--- src/rtl/ddr_wr_pkg.sv ---
// Shared definitions for the DDR write scheduler: FSM state codes, DDR command
// code and the lane geometry used when packing 12-bit samples into a DDR word.
package ddr_wr_pkg;

  typedef logic [1:0] state_t;

  localparam state_t ST_IDLE  = 2'd0;
  localparam state_t ST_FILL  = 2'd1;
  localparam state_t ST_WRITE = 2'd2;
  localparam state_t ST_NEXT  = 2'd3;

  localparam logic [2:0] DDR_CMD_WRITE = 3'b000;

  localparam int LANE_W     = 16;
  localparam int SAMPLE_W   = 12;
  localparam int DDR_DATA_W = 128;
  localparam int TOTAL_W    = 25;

  // A sample sits in the low bits of its lane; the spare upper bits stay zero.
  function automatic logic [LANE_W-1:0] pad_sample(input logic [SAMPLE_W-1:0] sample);
    return {{(LANE_W - SAMPLE_W){1'b0}}, sample};
  endfunction

endpackage

--- src/rtl/word_packer.sv ---
// Collects samples into consecutive 16-bit lanes of one DDR word. Sample k of
// the word lands in lane k; lanes never written since the last clear read zero.
module word_packer
  import ddr_wr_pkg::*;
#(
  parameter int LANES = 8,
  parameter int CNT_W = $clog2(LANES + 1)
) (
  input  logic                    I_clk,
  input  logic                    I_rst,
  input  logic                    I_clear,
  input  logic                    I_valid,
  input  logic [SAMPLE_W-1:0]     I_sample,
  output logic [LANES*LANE_W-1:0] O_data,
  output logic [CNT_W-1:0]        O_count
);

  logic [CNT_W-1:0] r_count;

  always_ff @(posedge I_clk) begin
    if (I_rst || I_clear) begin
      r_count <= '0;
    end else if (I_valid && (r_count < CNT_W'(LANES))) begin
      r_count <= r_count + CNT_W'(1);
    end
  end

  genvar gi;
  generate
    for (gi = 0; gi < LANES; gi++) begin : g_lane
      logic [LANE_W-1:0] r_lane;

      always_ff @(posedge I_clk) begin
        if (I_rst || I_clear) begin
          r_lane <= '0;
        end else if (I_valid && (r_count == CNT_W'(gi))) begin
          r_lane <= pad_sample(I_sample);
        end
      end

      assign O_data[gi*LANE_W +: LANE_W] = r_lane;
    end
  endgenerate

  assign O_count = r_count;

endmodule

--- src/rtl/ddr_wr_scheduler.sv ---
// Drains a 12-bit sample FIFO into 128-bit DDR words and issues one write per
// word, wrapping the address back to the base when it reaches the limit.
module ddr_wr_scheduler
  import ddr_wr_pkg::*;
#(
  parameter int ADDR_W           = 28,
  parameter int SAMPLES_PER_WORD = 8,
  parameter int ADDR_STEP        = 8
) (
  input  logic                  I_clk,
  input  logic                  I_rst,
  input  logic                  I_start,
  input  logic [TOTAL_W-1:0]    I_total_points,
  input  logic [ADDR_W-1:0]     I_base_addr,
  input  logic [ADDR_W-1:0]     I_addr_limit,
  input  logic                  I_fifo_empty,
  output logic                  O_fifo_rd_en,
  input  logic [SAMPLE_W-1:0]   I_fifo_data,
  output logic                  O_app_en,
  output logic [2:0]            O_app_cmd,
  output logic [ADDR_W-1:0]     O_app_addr,
  input  logic                  I_app_rdy,
  output logic                  O_app_wdf_wren,
  output logic                  O_app_wdf_end,
  output logic [DDR_DATA_W-1:0] O_app_wdf_data,
  input  logic                  I_app_wdf_rdy,
  output logic                  O_sended_flag,
  output logic                  O_busy,
  output logic                  O_done
);

  localparam int CNT_W  = $clog2(SAMPLES_PER_WORD + 1);
  localparam int PACK_W = SAMPLES_PER_WORD * LANE_W;

  localparam logic [TOTAL_W-1:0] SPW_T = TOTAL_W'(SAMPLES_PER_WORD);
  localparam logic [CNT_W-1:0]   SPW_C = CNT_W'(SAMPLES_PER_WORD);

  state_t               r_state;
  logic [ADDR_W-1:0]    r_addr;
  logic [ADDR_W-1:0]    r_base;
  logic [ADDR_W-1:0]    r_limit;
  logic [TOTAL_W-1:0]   r_remaining;
  logic [CNT_W-1:0]     r_target;
  logic [CNT_W-1:0]     r_issued;
  logic                 r_rd_pending;
  logic                 r_app_en;
  logic                 r_wdf_wren;
  logic                 r_sended;
  logic                 r_done;

  logic                 w_rd_en;
  logic                 w_clear;
  logic                 w_start_ok;
  logic                 w_last_capture;
  logic                 w_word_accepted;
  logic [CNT_W-1:0]     w_pack_count;
  logic [PACK_W-1:0]    w_pack_data;
  logic [CNT_W-1:0]     w_start_target;
  logic [CNT_W-1:0]     w_next_target;
  logic [TOTAL_W-1:0]   w_rem_after;
  logic [ADDR_W:0]      w_addr_inc;
  logic [ADDR_W-1:0]    w_addr_next;

  assign w_start_ok     = (r_state == ST_IDLE) && I_start && (I_total_points != '0);
  assign w_start_target = (I_total_points >= SPW_T) ? SPW_C : I_total_points[CNT_W-1:0];
  assign w_rem_after    = r_remaining - TOTAL_W'(r_target);
  assign w_next_target  = (w_rem_after >= SPW_T) ? SPW_C : w_rem_after[CNT_W-1:0];

  // One extra bit keeps the wrap comparison honest near the top of the address space.
  assign w_addr_inc  = {1'b0, r_addr} + (ADDR_W + 1)'(ADDR_STEP);
  assign w_addr_next = (w_addr_inc >= {1'b0, r_limit}) ? r_base : w_addr_inc[ADDR_W-1:0];

  assign w_rd_en = (r_state == ST_FILL) && !I_fifo_empty && (r_issued < r_target);

  // FIFO data follows the read strobe by a cycle, so capture lags issue by one.
  assign w_last_capture = (r_state == ST_FILL) && r_rd_pending
                          && ((w_pack_count + CNT_W'(1)) == r_target);

  assign w_word_accepted = (r_state == ST_WRITE)
                           && (!r_app_en || I_app_rdy)
                           && (!r_wdf_wren || I_app_wdf_rdy);

  assign w_clear = w_start_ok || (r_state == ST_NEXT);

  word_packer #(
    .LANES (SAMPLES_PER_WORD),
    .CNT_W (CNT_W)
  ) u_packer (
    .I_clk    (I_clk),
    .I_rst    (I_rst),
    .I_clear  (w_clear),
    .I_valid  (r_rd_pending),
    .I_sample (I_fifo_data),
    .O_data   (w_pack_data),
    .O_count  (w_pack_count)
  );

  always_ff @(posedge I_clk) begin
    if (I_rst) begin
      r_state      <= ST_IDLE;
      r_addr       <= '0;
      r_base       <= '0;
      r_limit      <= '0;
      r_remaining  <= '0;
      r_target     <= '0;
      r_issued     <= '0;
      r_rd_pending <= 1'b0;
      r_app_en     <= 1'b0;
      r_wdf_wren   <= 1'b0;
      r_sended     <= 1'b0;
      r_done       <= 1'b0;
    end else begin
      r_sended     <= 1'b0;
      r_done       <= 1'b0;
      r_rd_pending <= 1'b0;
      case (r_state)
        ST_IDLE: begin
          if (w_start_ok) begin
            r_state     <= ST_FILL;
            r_addr      <= I_base_addr;
            r_base      <= I_base_addr;
            r_limit     <= I_addr_limit;
            r_remaining <= I_total_points;
            r_target    <= w_start_target;
            r_issued    <= '0;
          end else if (I_start) begin
            r_done <= 1'b1;
          end
        end
        ST_FILL: begin
          r_rd_pending <= w_rd_en;
          if (w_rd_en) begin
            r_issued <= r_issued + CNT_W'(1);
          end
          if (w_last_capture) begin
            r_state    <= ST_WRITE;
            r_app_en   <= 1'b1;
            r_wdf_wren <= 1'b1;
          end
        end
        ST_WRITE: begin
          // The command and data channels retire independently of each other.
          if (I_app_rdy) begin
            r_app_en <= 1'b0;
          end
          if (I_app_wdf_rdy) begin
            r_wdf_wren <= 1'b0;
          end
          if (w_word_accepted) begin
            r_sended <= 1'b1;
            r_state  <= ST_NEXT;
          end
        end
        ST_NEXT: begin
          r_remaining <= w_rem_after;
          r_addr      <= w_addr_next;
          r_issued    <= '0;
          if (w_rem_after != '0) begin
            r_state  <= ST_FILL;
            r_target <= w_next_target;
          end else begin
            r_done  <= 1'b1;
            r_state <= ST_IDLE;
          end
        end
        default: begin
          r_state <= ST_IDLE;
        end
      endcase
    end
  end

  assign O_fifo_rd_en   = w_rd_en;
  assign O_app_en       = r_app_en;
  assign O_app_cmd      = DDR_CMD_WRITE;
  assign O_app_addr     = r_addr;
  assign O_app_wdf_wren = r_wdf_wren;
  assign O_app_wdf_end  = r_wdf_wren;
  assign O_app_wdf_data = DDR_DATA_W'(w_pack_data);
  assign O_sended_flag  = r_sended;
  assign O_busy         = (r_state != ST_IDLE);
  assign O_done         = r_done;

endmodule

--- config.mk ---
export PLATFORM = asap7
export DESIGN_NAME = ddr_wr_scheduler
export DESIGN_NICKNAME = d
export VERILOG_FILES = /design/src/rtl/ddr_wr_pkg.sv /design/src/rtl/word_packer.sv /design/src/rtl/ddr_wr_scheduler.sv
export SDC_FILE = /design/constraint.sdc
export NUM_CORES = 1
export LEC_CHECK = 0
export ABC_AREA = 1
export BUFFER_PORTS_ARGS = -buffer_cell BUFx2_ASAP7_75t_R
export CAP_MARGIN = 25
export CORE_MARGIN = 1
export CORE_UTILIZATION = 40
export CORNER = WC
export CTS_CLUSTER_DIAMETER = 8
export DETAILED_ROUTE_END_ITERATION = 8
export PLACE_DENSITY_LB_ADDON = 0.25
export SETUP_SLACK_MARGIN = 2.0
export SYNTH_ARGS = -nofsm -noshare
export SYNTH_HDL_FRONTEND = slang
export SYNTH_SLANG_ARGS = --single-unit
export TNS_END_PERCENT = 5
--- constraint.sdc ---
# times in ps, capacitances in fF
create_clock -name I_clk -period 710 [get_ports I_clk]
set_clock_uncertainty 10 [all_clocks]
set_input_delay 35.5 -clock I_clk [delete_from_list [all_inputs] [get_ports I_clk]]
set_output_delay 35.5 -clock I_clk [all_outputs]
set_load 0.5 [all_outputs]
--- asap7_excerpts/config.mk ---
# Some lines of asap7/config.mk
# The design's config.mk overrides what is set with ?=.
export DONT_USE_CELLS          = *x1p*_ASAP7* *xp*_ASAP7*
export DONT_USE_CELLS          += SDF* ICG*
export MIN_ROUTING_LAYER       ?= M2
export MIN_CLK_ROUTING_LAYER   ?= M4
export MAX_ROUTING_LAYER       ?= M7
--- asap7_excerpts/tech.lef ---
# Some lines of asap7/lef/asap7_tech_1x_201209.lef
LAYER M1
  TYPE ROUTING ;
  DIRECTION VERTICAL ;
  PITCH 0.036 ;
  WIDTH 0.018 ;
END M1
LAYER M2
  TYPE ROUTING ;
  DIRECTION HORIZONTAL ;
  WIDTH 0.018 ;
  PITCH 0.045 0.036 ;
END M2
LAYER M3
  TYPE ROUTING ;
  DIRECTION VERTICAL ;
  PITCH 0.036 ;
  WIDTH 0.018 ;
END M3
LAYER M4
  TYPE ROUTING ;
  DIRECTION HORIZONTAL ;
  PITCH 0.048 ;
  WIDTH 0.024 ;
END M4
LAYER M5
  TYPE ROUTING ;
  DIRECTION VERTICAL ;
  PITCH 0.048 ;
  WIDTH 0.024 ;
END M5
LAYER M6
  TYPE ROUTING ;
  DIRECTION HORIZONTAL ;
  PITCH 0.064 ;
  WIDTH 0.032 ;
END M6
LAYER M7
  TYPE ROUTING ;
  DIRECTION VERTICAL ;
  PITCH 0.064 ;
  WIDTH 0.032 ;
  TYPE ROUTING ;
  DIRECTION VERTICAL ;
END M7
# Some lines of asap7/lef/asap7sc7p5t_28_R_1x_220121a.lef
SITE asap7sc7p5t
  CLASS CORE ;
  SIZE 0.054 BY 0.270 ;
END asap7sc7p5t
--- asap7_excerpts/setRC.tcl ---
# Some lines of asap7/setRC.tcl
# kohm/um and fF/um, for estimates until the routed wires are extracted.
set_layer_rc -layer M2 -resistance 4.62311E-02 -capacitance 1.84542E-01
set_layer_rc -layer M3 -resistance 3.63251E-02 -capacitance 1.53955E-01
set_layer_rc -layer M4 -resistance 2.03083E-02 -capacitance 1.89434E-01
set_layer_rc -layer M5 -resistance 1.93005E-02 -capacitance 1.71593E-01
set_layer_rc -layer M6 -resistance 1.18619E-02 -capacitance 1.76146E-01
set_layer_rc -layer M7 -resistance 1.25311E-02 -capacitance 1.47030E-01
set_wire_rc -signal -resistance 3.23151E-02 -capacitance 1.73323E-01
set_wire_rc -clock -resistance 5.13971E-02 -capacitance 1.44549E-01
--- asap7_excerpts/cells.lib ---
/* An excerpt, not the whole library; the values are those that the flow read. Cells: for some kinds
   of gate, the type with the most total area after synthesis of the first run. It also covers part
   of the worst setup path after synthesis of the first run. Some of that path's arcs have their
   delay table, with only the index points near the path's slews and loads. The other tables are
   samples, cut to their first index points. Units and nominal conditions, the same in each file,
   are given once. Everything else is left out. */
/* asap7/lib/NLDM/asap7sc7p5t_AO_RVT_SS_nldm_211120.lib.gz */
library (asap7sc7p5t_AO_RVT_SS_nldm_211120) {
  delay_model : table_lookup;
  capacitive_load_unit (1,ff);
  leakage_power_unit : "1pW";
  time_unit : "1ps";
  voltage_unit : "1V";
  nom_temperature : 100;
  nom_voltage : 0.63;
  operating_conditions (PVT_0P63V_100C) {
    process : 1;
    temperature : 100;
    voltage : 0.63;
  }
  lu_table_template (delay_template_7x7_x1) {
    variable_1 : input_net_transition;
    variable_2 : total_output_net_capacitance;
  }
  cell (AOI21x1_ASAP7_75t_R) {
    area : 0.11664;
    pin (Y) {
      direction : output;
      function : "(!A1 * !B) + (!A2 * !B)";
      timing () {
        related_pin : "A2";
        timing_sense : negative_unate;
        timing_type : combinational;
        cell_fall (delay_template_7x7_x1) {
          index_1 ("20, 40, 80, 160");
          index_2 ("0.36, 0.72, 1.44, 2.88, 5.76");
          values ( \
            "12.8582, 14.7071, 18.0327, 24.4116, 37.0325", \
            "16.4604, 18.6395, 22.541, 29.6529, 42.3561", \
            "21.5378, 24.4208, 29.4276, 37.9724, 52.5828", \
            "28.1903, 32.1549, 38.9554, 50.2978, 68.5591" \
          );
        }
      }
    }
    pin (A1) {
      direction : input;
      capacitance : 1.02945;
      rise_capacitance : 1.02081;
      fall_capacitance : 1.02945;
    }
    pin (A2) {
      direction : input;
      capacitance : 0.885352;
      rise_capacitance : 0.885352;
      fall_capacitance : 0.883103;
    }
    pin (B) {
      direction : input;
      capacitance : 1.06635;
      rise_capacitance : 1.06635;
      fall_capacitance : 1.06424;
    }
  }
}
/* asap7/lib/NLDM/asap7sc7p5t_INVBUF_RVT_SS_nldm_220122.lib.gz */
library (asap7sc7p5t_INVBUF_RVT_SS_nldm_211120) {
  lu_table_template (delay_template_7x7_x1) {
    variable_1 : input_net_transition;
    variable_2 : total_output_net_capacitance;
  }
  cell (INVx1_ASAP7_75t_R) {
    area : 0.04374;
    pin (Y) {
      direction : output;
      function : "!A";
      timing () {
        related_pin : "A";
        timing_sense : negative_unate;
        timing_type : combinational;
        cell_rise (delay_template_7x7_x1) {
          index_1 ("20, 40, 80");
          index_2 ("0.72, 1.44, 2.88");
          values ( \
            "15.21, 20.0288, 29.3156", \
            "20.1677, 26.8262, 36.9058", \
            "26.7299, 36.0015, 49.924" \
          );
        }
      }
    }
    pin (A) {
      direction : input;
      capacitance : 0.578766;
      rise_capacitance : 0.578766;
      fall_capacitance : 0.578112;
    }
  }
}
/* asap7/lib/NLDM/asap7sc7p5t_OA_RVT_SS_nldm_211120.lib.gz */
library (asap7sc7p5t_OA_RVT_SS_nldm_211120) {
  lu_table_template (delay_template_7x7_x1) {
    variable_1 : input_net_transition;
    variable_2 : total_output_net_capacitance;
  }
  cell (OAI21x1_ASAP7_75t_R) {
    area : 0.11664;
    pin (Y) {
      direction : output;
      function : "(!A1 * !A2) + (!B)";
      timing () {
        related_pin : "A1";
        timing_sense : negative_unate;
        timing_type : combinational;
        cell_rise (delay_template_7x7_x1) {
          index_1 ("40, 80");
          index_2 ("2.88, 5.76");
          values ( \
            "39.6214, 58.0573", \
            "51.4414, 71.398" \
          );
        }
      }
    }
    pin (A1) {
      direction : input;
      capacitance : 1.02824;
      rise_capacitance : 1.02824;
      fall_capacitance : 1.01848;
    }
    pin (A2) {
      direction : input;
      capacitance : 0.874367;
      rise_capacitance : 0.874367;
      fall_capacitance : 0.872499;
    }
    pin (B) {
      direction : input;
      capacitance : 1.16756;
      rise_capacitance : 1.16664;
      fall_capacitance : 1.16756;
    }
  }
}
/* asap7/lib/NLDM/asap7sc7p5t_SEQ_RVT_SS_nldm_220123.lib */
library (asap7sc7p5t_SEQ_RVT_SS_nldm_220123) {
  lu_table_template (delay_template_7x7) {
    variable_1 : input_net_transition;
    variable_2 : total_output_net_capacitance;
  }
  power_lut_template (passive_power_template_7x1) {
    variable_1 : input_transition_time;
  }
  cell (DFFHQNx1_ASAP7_75t_R) {
    area : 0.2916;
    leakage_power () {
      value : 3148.24;
    }
    pin (QN) {
      direction : output;
      function : "IQN";
      timing () {
        related_pin : "CLK";
        timing_sense : non_unate;
        timing_type : rising_edge;
        cell_fall (delay_template_7x7) {
          index_1 ("5, 10, 20");
          index_2 ("1.44, 2.88");
          values ( \
            "77.2515, 90.3294", \
            "79.0601, 92.1511", \
            "82.6789, 95.7604" \
          );
        }
      }
    }
    pin (CLK) {
      direction : input;
      capacitance : 0.446638;
      rise_capacitance : 0.446567;
      fall_capacitance : 0.446638;
      internal_power () {
        when : "(!D * !QN)";
        fall_power (passive_power_template_7x1) {
          index_1 ("5, 10, 20");
          values ( \
            "0.451302, 0.449199, 0.445102" \
          );
        }
      }
    }
    pin (D) {
      direction : input;
      capacitance : 0.524726;
      rise_capacitance : 0.524726;
      fall_capacitance : 0.518657;
    }
    ff (IQN,IQNN) {
      clocked_on : "CLK";
      next_state : "!D";
    }
  }
}
/* asap7/lib/NLDM/asap7sc7p5t_SIMPLE_RVT_SS_nldm_211120.lib.gz */
library (asap7sc7p5t_SIMPLE_RVT_SS_nldm_211120) {
  lu_table_template (delay_template_7x7_x1) {
    variable_1 : input_net_transition;
    variable_2 : total_output_net_capacitance;
  }
  cell (AND2x2_ASAP7_75t_R) {
    area : 0.08748;
    leakage_power () {
      value : 2258.46;
    }
    pin (Y) {
      direction : output;
      function : "(A * B)";
    }
    pin (A) {
      direction : input;
      capacitance : 0.447496;
      rise_capacitance : 0.447496;
      fall_capacitance : 0.437154;
    }
    pin (B) {
      direction : input;
      capacitance : 0.490388;
      rise_capacitance : 0.489888;
      fall_capacitance : 0.490388;
    }
  }
  cell (NAND2x1_ASAP7_75t_R) {
    area : 0.08748;
    leakage_power () {
      value : 1019.9;
    }
    pin (Y) {
      direction : output;
      function : "(!A) + (!B)";
    }
    pin (A) {
      direction : input;
      capacitance : 0.924899;
      rise_capacitance : 0.924899;
      fall_capacitance : 0.89242;
    }
    pin (B) {
      direction : input;
      capacitance : 0.924444;
      rise_capacitance : 0.924352;
      fall_capacitance : 0.924444;
    }
  }
  cell (NOR2x1_ASAP7_75t_R) {
    area : 0.08748;
    leakage_power () {
      value : 1352.53;
    }
    pin (Y) {
      direction : output;
      function : "(!A * !B)";
      timing () {
        related_pin : "B";
        timing_sense : negative_unate;
        timing_type : combinational;
        cell_fall (delay_template_7x7_x1) {
          index_1 ("20, 40, 80, 160");
          index_2 ("0.72, 1.44, 2.88, 5.76");
          values ( \
            "15.4593, 19.281, 26.4083, 40.5106", \
            "20.5977, 25.8017, 33.9297, 48.0459", \
            "27.8939, 35.2207, 46.3748, 63.4005", \
            "38.4387, 48.4326, 64.1508, 87.6635" \
          );
        }
      }
    }
    pin (A) {
      direction : input;
      capacitance : 0.940205;
      rise_capacitance : 0.913092;
      fall_capacitance : 0.940205;
    }
    pin (B) {
      direction : input;
      capacitance : 0.955654;
      rise_capacitance : 0.955654;
      fall_capacitance : 0.953931;
    }
  }
}
-- Cells and area after synthesis of the first run, for the excerpt's cell types
- cells by type (cell type ; count ; area (um^2)):
    DFFHQNx1 ; 224 ; 65.318
    NAND2x1 ; 194 ; 16.971
    NOR2x1 ; 165 ; 14.434
    AND2x2 ; 161 ; 14.084
    AOI21x1 ; 94 ; 10.964
    OAI21x1 ; 90 ; 10.498
    INVx1 ; 234 ; 10.235
    types not in the excerpt (32) ; 569 ; 58.816
    all cells ; 1731 ; 201.321

-- Cell delays on the worst setup path before layout of the first run
No wires, ideal clock.
- path type: reg2reg
- launch clock arrival: 0.0 ps
- arcs (cell type ; pins ; edges ; input transition (ps) ; output load (fF) ; arc delay (ps) ; arrival at the output (ps)):
    DFFHQNx1 ; CLK -> QN ; rise -> fall ; 0.0 ; 1.47 ; 75.7 ; 75.7
    INVx1 ; A -> Y ; fall -> rise ; 40.4 ; 1.88 ; 30.0 ; 105.7
    NOR2x1 ; B -> Y ; rise -> fall ; 36.9 ; 1.40 ; 24.5 ; 130.2
    FAx1 ; CI -> CON ; fall -> rise ; 35.0 ; 2.13 ; 55.0 ; 185.3
    INVx1 ; A -> Y ; rise -> fall ; 96.0 ; 3.31 ; 50.1 ; 235.3
    OAI21x1 ; A1 -> Y ; fall -> rise ; 54.6 ; 5.62 ; 62.0 ; 297.3
    NOR2x1 ; B -> Y ; rise -> fall ; 94.7 ; 4.00 ; 56.7 ; 354.1
    NAND3x1 ; A -> Y ; fall -> rise ; 60.6 ; 2.75 ; 47.2 ; 401.3
    NOR2x1 ; B -> Y ; rise -> fall ; 63.5 ; 0.92 ; 26.7 ; 428.0
    NAND2x1 ; B -> Y ; fall -> rise ; 25.8 ; 2.97 ; 34.6 ; 462.6
    AOI21x1 ; A2 -> Y ; rise -> fall ; 55.0 ; 0.89 ; 21.8 ; 484.5
    NAND2x1 ; A -> Y ; fall -> rise ; 27.6 ; 0.91 ; 24.2 ; 508.7
    NOR2x1 ; A -> Y ; rise -> fall ; 26.8 ; 1.21 ; 22.3 ; 531.0
    NAND3x1 ; A -> Y ; fall -> rise ; 22.9 ; 2.77 ; 34.2 ; 565.2
    AOI21x1 ; A2 -> Y ; rise -> fall ; 58.6 ; 5.45 ; 45.7 ; 610.9
    AND2x2 ; B -> Y ; fall -> fall ; 71.5 ; 0.94 ; 48.0 ; 658.8
    NOR2x1 ; A -> Y ; fall -> rise ; 15.2 ; 0.52 ; 15.8 ; 674.6
- arrival: 674.6 ps
- required time: 670.0 ps
- path slack: -4.6 ps

==> results of run 1 <==
==> cell usage in the layout (no fill, tap or decap), drive strengths merged, types with 3 or more instances in the layout <==
| cell type | netlist | routed |
|---|---|---|
| OA211 | 23 | 23 |
| AO21 | 146 | 146 |
| TIELO | 1 | 35 |
| OR3 | 8 | 8 |
| CKINVDC | 0 | 4 |
| NOR3 | 9 | 9 |
| AOI22 | 12 | 12 |
| NOR2 | 174 | 174 |
| NAND3 | 29 | 29 |
| INV | 234 | 243 |
| XOR2 | 37 | 37 |
| XNOR2 | 4 | 4 |
| AO22 | 3 | 3 |
| AND2 | 161 | 161 |
| NAND2 | 208 | 208 |
| MAJ | 3 | 3 |
| AOI21 | 94 | 94 |
| BUF | 155 | 605 |
| OR4 | 8 | 8 |
| AOI211 | 3 | 3 |
| AND3 | 47 | 47 |
| AO32 | 8 | 8 |
| DFFHQN | 224 | 224 |
| OR5 | 3 | 3 |
| OAI21 | 90 | 90 |
| OA21 | 35 | 35 |
==> through the flow <==
step | setup TNS (ps) | area [um2] | instances | worst slack [ps] | total power, mW
global route | -59.14 | 249.8 | 2392 | -6.083 | 0.9442
global placement | 0 | 217.6 | 2066 | 14.42 | 0.5318
finish | 0 | 249.8 | 2392 | 18.96 | 0.9159
CTS | 0 | 248.5 | 2380 | 2.073 | 0.9174
detailed placement | 0 | 217.6 | 2066 | 6.840 | 0.5332
floorplan | 0 | 202.9 | 1765 | 7.733 | 0.5033
==> kinds of logic (layout without fill, tap and decap cells) <==
family	after synthesis	in the layout	synth area share
XOR/XNOR	41	41	0.03266
AO/OA/AOI/OAI	419	419	0.2233
buffers and inverters	389	852	0.1103
adder cells (fa/ha/maj)	5	5	0.003983
flip-flops	224	224	0.3244
other	1	35	0.0002173
AND/OR/NAND/NOR	652	652	0.3050
==> routing by layer <==
layer  part of all wire  up-vias  wire length, um
M5                0.039        0              194
M4                0.087      181              430
M1                    -     6346                -
M6                    0        0                0
M2                 0.40     8419             1972
M3                 0.48      770             2359
M7                    0        -                0
==> cells in the mapped netlist (9+ instances only) <==
cell | n | area (um2)
INVx1 | 234 | 10.24
DFFHQNx1 | 224 | 65.32
NAND2x1 | 194 | 16.97
NOR2x1 | 165 | 14.43
AND2x2 | 161 | 14.08
AO21x1 | 146 | 12.77
BUFx2 | 145 | 10.57
AOI21x1 | 94 | 10.96
OAI21x1 | 90 | 10.50
AND3x1 | 47 | 4.112
XOR2x2 | 37 | 5.934
OA21x2 | 35 | 3.572
NAND3x1 | 29 | 4.651
OA211x2 | 23 | 2.683
NAND2x2 | 14 | 2.041
AOI22x1 | 12 | 1.750
NOR2x2 | 9 | 1.312
NOR3x1 | 9 | 1.443
==> registers in the layout (all words and copies together), names as in the netlist, 2 cells and up <==
| name | flops |
|---|---|
| r_base | 28 |
| r_target | 4 |
| O_app_addr | 28 |
| r_state | 2 |
| r_remaining | 25 |
| u_packer.O_count | 4 |
| u_packer.g_lane.r_lane | 96 |
| r_limit | 28 |
| r_issued | 4 |
==> worst max-delay path by stage <==
stage,start,to,depth (start not counted)
6_report,O_app_addr[6],O_app_addr[20],19
5_1_grt,O_app_addr[6],O_app_addr[20],19
4_1_cts,O_app_addr[3],O_app_addr[17],17
3_5_place_dp,O_app_addr[3],O_app_addr[17],17
3_3_place_gp,O_app_addr[3],O_app_addr[17],17
2_1_floorplan,r_remaining[0],r_target[0],16
==> final cells by class <==
type	instances	area share
Inverter	234	0.04138
Tap cell	164	0.01914
Timing Repair Buffer	572	0.1699
Tie cell	35	0.006128
Sequential cell	224	0.2615
Clock buffer	33	0.03700
Multi-Input combinational cell	1117	0.4563
Clock inverter	13	0.008696
==> critical path, cell delays in order (launching register included) <==
cell and delay (ps):
DFFHQNx1 85, NOR2x1 37, NAND2x2 23, NOR2x2 31, NAND2x2 38, BUFx3 42
NOR2x2 21, INVx1 29, AND2x2 42, NOR2x1 16, INVx1 17, NAND2x1 25
OAI21x1 24, AOI21x1 25, OAI21x1 35, NOR2x2 31, BUFx6f 45, AND2x2 41
OAI21x1 20, NAND2x2 18
==> report_power, final <==
| group | internal, mW | total, mW | switching, mW |
|---|---|---|---|
| logic | 0.0995 | 0.223 | 0.121 |
| clock network | 0.225 | 0.365 | 0.140 |
| registers | 0.315 | 0.328 | 0.0131 |
==> what timing repair did <==
action	4_1_cts	5_1_grt
endpoints found under the setup margin	0	29
resized for setup	0	8
endpoints found under the hold margin	214	4
hold buffers	268	4
setup buffers	0	8
==> reports/metrics.cfg, run 1 <==
[status]
outcome=complete, no violations

[timing]
fin_crit_ps=691.0
min_period_over_period=0.9733
hold_violations=0
finalSetupViolCount=0
worst_slew_pin_slew_ps=224.2
rsz0062_at_grt=true
maxSlewHeadroom=0.2993
hold_ws_ps=3.593
fmax_mhz=1447
drv_slew=0

[die]
die_w_um=24.43
core-area_um2=495.0
rows=82
die-area_um2=597.0
io_pins=265
die_h_um=24.43
start_util=0.4067

[clock_tree]
cts_root_buffer=BUFx8
cts_made_buffers=25
insertion_delay_ps=137
clk_pin_slew_ps=20
cts_sinks=224
clk_path_buf_depth=3
cts.htree.levels=1
cts_tree=done

[pwr]
leakage_nw=3353
power_density_mw_per_mm2=3666
irDropWorstVdd_uv=1655

[synthesis]
ys_types=39
ys_seq_area_frac=0.3244
synthArstFlopShare=0
ys_seq_elements=224
synth_ff_type=DFFHQNx1
ys_warn_count=1
synth.cell_area_um2=201.3
synthCells=1731
avgSynthCellArea_um2=0.1163

[placement]
port_buffers=229
gp_congestion=0.5614
hpwl_mm=3.519

[global_route]
grt_pass1_wl_mm=7.622
grt_start_max_net_pins=62
grt_busiest_layer=M2
grt_pass1_vias=14860
grtUsagem2=0.2306
grt-ovfl-total=0
gr-usage-m3=0.2024
grtUsagem4=0.02508
track_usage=0.09924

[worst_setup_path]
start_kind=flip-flop
r2r_cells=19
endpoint_kind=flip-flop
worstPathArrival_ps=791
crit_fanout=17
worst-setup-path-type=flip-flop to flip-flop
reg2reg_setup_slack_ps=19
r2r_start=O_app_addr[6]
r2r_end=O_app_addr[20]
critPathRequiredTime_ps=810

[routing]
viasPerCell=6.570
wirelength_mm=4.957
ant_nets=0
vias=15720
wire_per_inst_um=2.072
first_iter_violations=240
drc_errors=0
drt_first_pass_iters=4

[finish]
nNetsFinal=2310
drive_gt1_frac=0.4116
multi_input_area_um2=114.0
n_antenna_cell=0
area_delta_synth_final_pct=24.09
fillCellCount=2568
fin_util=0.5047
final-seq-area_um2=65.32

[run]
maxCapViolations=0

[worst_hold_path]
hold_path_end=u_packer.g_lane[4].r_lane[6]
min_from=I_fifo_data[6]
worst_hold_path_type=input port to flip-flop
holdPathStages=4

Note: power is estimated with default switching activity, not from simulation.
==> inputs of run 2 (changes only) <==
--- a/config.mk
+++ b/config.mk
@@ -13,9 +13,12 @@
 export CORNER = WC
 export CTS_CLUSTER_DIAMETER = 8
 export DETAILED_ROUTE_END_ITERATION = 8
+export GPL_ROUTABILITY_DRIVEN = 1
 export PLACE_DENSITY_LB_ADDON = 0.25
 export SETUP_SLACK_MARGIN = 2.0
 export SYNTH_ARGS = -nofsm -noshare
 export SYNTH_HDL_FRONTEND = slang
+export SYNTH_HIERARCHICAL = 1
+export SYNTH_MINIMUM_KEEP_SIZE = 0
 export SYNTH_SLANG_ARGS = --single-unit
 export TNS_END_PERCENT = 5
==> constraint.sdc (replaced) <==
# times in ps, capacitances in fF
create_clock -name I_clk -period 710 [get_ports I_clk]
set_clock_uncertainty 10 [all_clocks]
set_input_delay 213 -clock I_clk [delete_from_list [all_inputs] [get_ports I_clk]]
set_output_delay 213 -clock I_clk [all_outputs]
set_load 0.5 [all_outputs]
==> run 2 against run 1 <==
  * Synthesized cell count is 1.5% higher
  * Critical endpoint is now O_app_addr[26]
  * Synthesized area is 6.5% higher
  * Largest power group is now combinational cells
  * Worst hold slack better by 76 ps
==> reports/metrics.cfg, run 2 <==
[clock_tree]
insertion_delay_ps=134  ; was 137 ps
clk_path_buf_depth=3  ; unchanged
cts_root_buffer=BUFx8  ; unchanged
cts.htree.levels=1  ; unchanged
cts_made_buffers=24  ; was 25
cts_sinks=224  ; unchanged
clk_pin_slew_ps=21  ; was 20 ps
cts_tree=done  ; unchanged

[timing]
hold_ws_ps=79.51  ; was 3.593 ps
finalSetupViolCount=0  ; unchanged
hold_violations=0  ; unchanged
worst_slew_pin_slew_ps=279.6  ; was 224.2 ps
fin_crit_ps=694.5  ; was 691.0 ps
min_period_over_period=0.9782  ; was 0.9733
drv_slew=0  ; unchanged
fmax_mhz=1440  ; was 1447 MHz
maxSlewHeadroom=0.1263  ; was 0.2993
rsz0062_at_grt=true  ; unchanged

[worst_setup_path]
r2r_start=O_app_addr[6]  ; unchanged
worstPathArrival_ps=789  ; was 791 ps
crit_slowest_cell=DFFHQNx1  ; unchanged
cp_top_family=simple AND/OR/NAND/NOR gates  ; unchanged
endpoint_kind=flip-flop  ; unchanged
path_cells=NOR2x1, NAND2x2, NOR2x1, NAND2x1, BUFx2, AOI21x1, NOR2x1, NAND2x2, NOR2x1, OAI21x1, OAI21x1, AOI21x1, BUFx6f, BUFx4f, AOI21x1, OAI21x1, AOI21x1  ; was NOR2x1, NAND2x2, NOR2x2, NAND2x2, BUFx3, NOR2x2, INVx1, AND2x2, NOR2x1, INVx1, NAND2x1, OAI21x1, AOI21x1, OAI21x1, NOR2x2, BUFx6f, AND2x2, OAI21x1, NAND2x2
cp-startpoint=O_app_addr[6]  ; unchanged
cp.depth=17  ; was 19
max_stage_delay_ps=96  ; was 85 ps
critPathRequiredTime_ps=805  ; was 810 ps
worst-setup-path-type=flip-flop to flip-flop  ; unchanged
start_kind=flip-flop  ; unchanged
crit_fanout=10  ; was 17
r2r_cells=17  ; was 19
path_buf_inv=3  ; was 4

[finish]
area_delta_synth_final_pct=16.01  ; was 24.09%
largest-register=u_packer/g_lane.r_lane  ; was u_packer.g_lane.r_lane
final_common_cell=BUFx2  ; unchanged
final_cell_mix=BUFx2, INVx1, DFFHQNx1, AOI21x1, OAI21x1  ; was BUFx2, INVx1, DFFHQNx1, NAND2x1, NOR2x1
fillCellCount=2670  ; was 2568
drive_gt1_frac=0.3078  ; was 0.4116
layoutNonFillerInstCount=2181  ; was 2392
nNetsFinal=2094  ; was 2310
multi_input_area_um2=125.9  ; was 114.0 um2
final-seq-area_um2=65.32  ; unchanged
n_antenna_cell=0  ; unchanged
fin_util=0.4689  ; was 0.5047
largest_register_ffs=96  ; unchanged

[global_route]
track_usage=0.09574  ; was 0.09924
grt_pass1_wl_mm=7.860  ; was 7.622 mm
grt_start_max_net_pins=50  ; was 62
grt_pass1_vias=14510  ; was 14860
grt-ovfl-total=0  ; unchanged

[die]
core-area_um2=530.4  ; was 495.0 um2
rows=85  ; was 82
die_w_um=25.15  ; was 24.43 um
die_h_um=25.15  ; was 24.43 um
die-area_um2=632.5  ; was 597.0 um2
start_util=0.4042  ; was 0.4067
io_pins=265  ; unchanged

[synthesis]
synthCells=1757  ; was 1731
ys_seq_elements=224  ; unchanged
ys_seq_area_frac=0.3047  ; was 0.3244
avgSynthCellArea_um2=0.1220  ; was 0.1163 um2
synthArstFlopShare=0  ; unchanged
yosys-top-cells-count=INVx1, DFFHQNx1, AOI21x1  ; was INVx1, DFFHQNx1, NAND2x1
ys_warn_count=33  ; was 1
synth_ff_type=DFFHQNx1  ; unchanged
synth_top_area_frac=0.3047  ; was 0.3244
ys_types=39  ; unchanged
yosysMostFrequentCell=INVx1  ; unchanged
synth.cell_area_um2=214.4  ; was 201.3 um2
synth_area_leaders=DFFHQNx1, AOI21x1, OAI21x1  ; was DFFHQNx1, NAND2x1, NOR2x1
synth.largest_area_cell=DFFHQNx1  ; unchanged

[pwr]
power_mw=1.293  ; was 915.9 uW
irDropWorstVdd_uv=2030  ; was 1655 uV
leakage_nw=3011  ; was 3353 nW
power_density_mw_per_mm2=5198  ; was 3666 mW/mm2

[routing]
viasPerCell=7.105  ; was 6.570
drt_first_pass_iters=4  ; unchanged
m4_length_um=398  ; was 430 um
drc_errors=0  ; unchanged
route.m3.wl_mm=2.443  ; was 2.359 mm
vias=15500  ; was 15720
wirelength_mm=5.146  ; was 4.957 mm
wire_per_inst_um=2.359  ; was 2.072 um
ant_nets=0  ; unchanged
wirelength_m2_mm=2.156  ; was 1.972 mm
first_iter_violations=252  ; was 240

[status]
outcome=complete, no violations  ; unchanged

[run]
maxCapViolations=0  ; unchanged

[worst_hold_path]
min_from=r_base[26]  ; was I_fifo_data[6]
holdPathStages=3  ; was 4
worst_hold_path_type=flip-flop to flip-flop  ; was input port to flip-flop

[placement]
placed_cells=2115  ; was 2066
hpwl_mm=3.847  ; was 3.519 mm
port_buffers=229  ; unchanged
gp_congestion=0.5889  ; was 0.5614

run 2: layer usage:
metal,track usage,part of all wire,up-vias
M3,0.1915,0.47,744
M7,0,0,-
M1,-,-,6108
M6,0,0,0
M4,0.02432,0.077,167
M5,0.01978,0.029,0
M2,0.2292,0.42,8476
run 2: path summary, 6_finish.rpt:
| path | to | slack, ps |
|---|---|---|
| worst max-delay path | O_app_addr[26] | 15 |
| worst max register to register | O_app_addr[26] | 15 |
| worst min register to register | O_app_addr[26] | 80 |
| worst min-delay path | O_app_addr[26] | 80 |
run 2: cell type report:
type,instances,share of cell area
clock buffers,26,0.03096
clock inverters,18,0.02187
repair buffers,332,0.1044
tie cells,35,0.006156
flip-flops and latches,224,0.2626
inverters,261,0.04766
well taps,170,0.01993
multi-input cells,1115,0.5064
run 2: repair_timing:
| action | CTS | global route |
|---|---|---|
| setup buffers | 2 | 17 |
| hold buffers | 0 | 0 |
| resized for setup | 1 | 18 |
| setup endpoints to repair | 13 | 27 |
| pin swaps | 2 | 15 |
| gates cloned | 0 | 3 |
run 2: metrics by stage:
step / setup slack, ps / setup TNS, ps / area [um2]
floorplan: -0.3796 / -0.7593 / 216.8
global placement: 2.820 / 0 / 233.0
detailed placement: -4.500 / -49.70 / 233.0
CTS: -1.115 / -1.115 / 246.4
global route: -10.27 / -98.60 / 248.7
finish: 15.46 / 0 / 248.7
run 2: where the power goes:
group	total [mW]	switching, mW	internal, mW
Combinational	0.546	0.318	0.227
Sequential	0.384	0.0311	0.352
Clock	0.362	0.161	0.201
run 2: worst reg2reg max path, delay by kind of cell, from the launching register on:
family                 cells  stage delay (ps)
and+or+nand+nor            7              253
DFF                        1               96
AOI/OAI and AO/OA          7              179
buffers and inverters      3              128
run 2: kinds of logic (layout without fill, tap and decap cells):
group / Yosys count / after routing / share of synthesized area
flip-flops: 224 / 224 / 0.3047
XOR/XNOR: 38 / 38 / 0.02843
AO/OA/AOI/OAI: 525 / 525 / 0.2783
other: 2 / 35 / 0.0004081
adder cells (fa/ha/maj): 3 / 3 / 0.002516
buffers and inverters: 416 / 637 / 0.1116
AND/OR/NAND/NOR: 549 / 549 / 0.2740
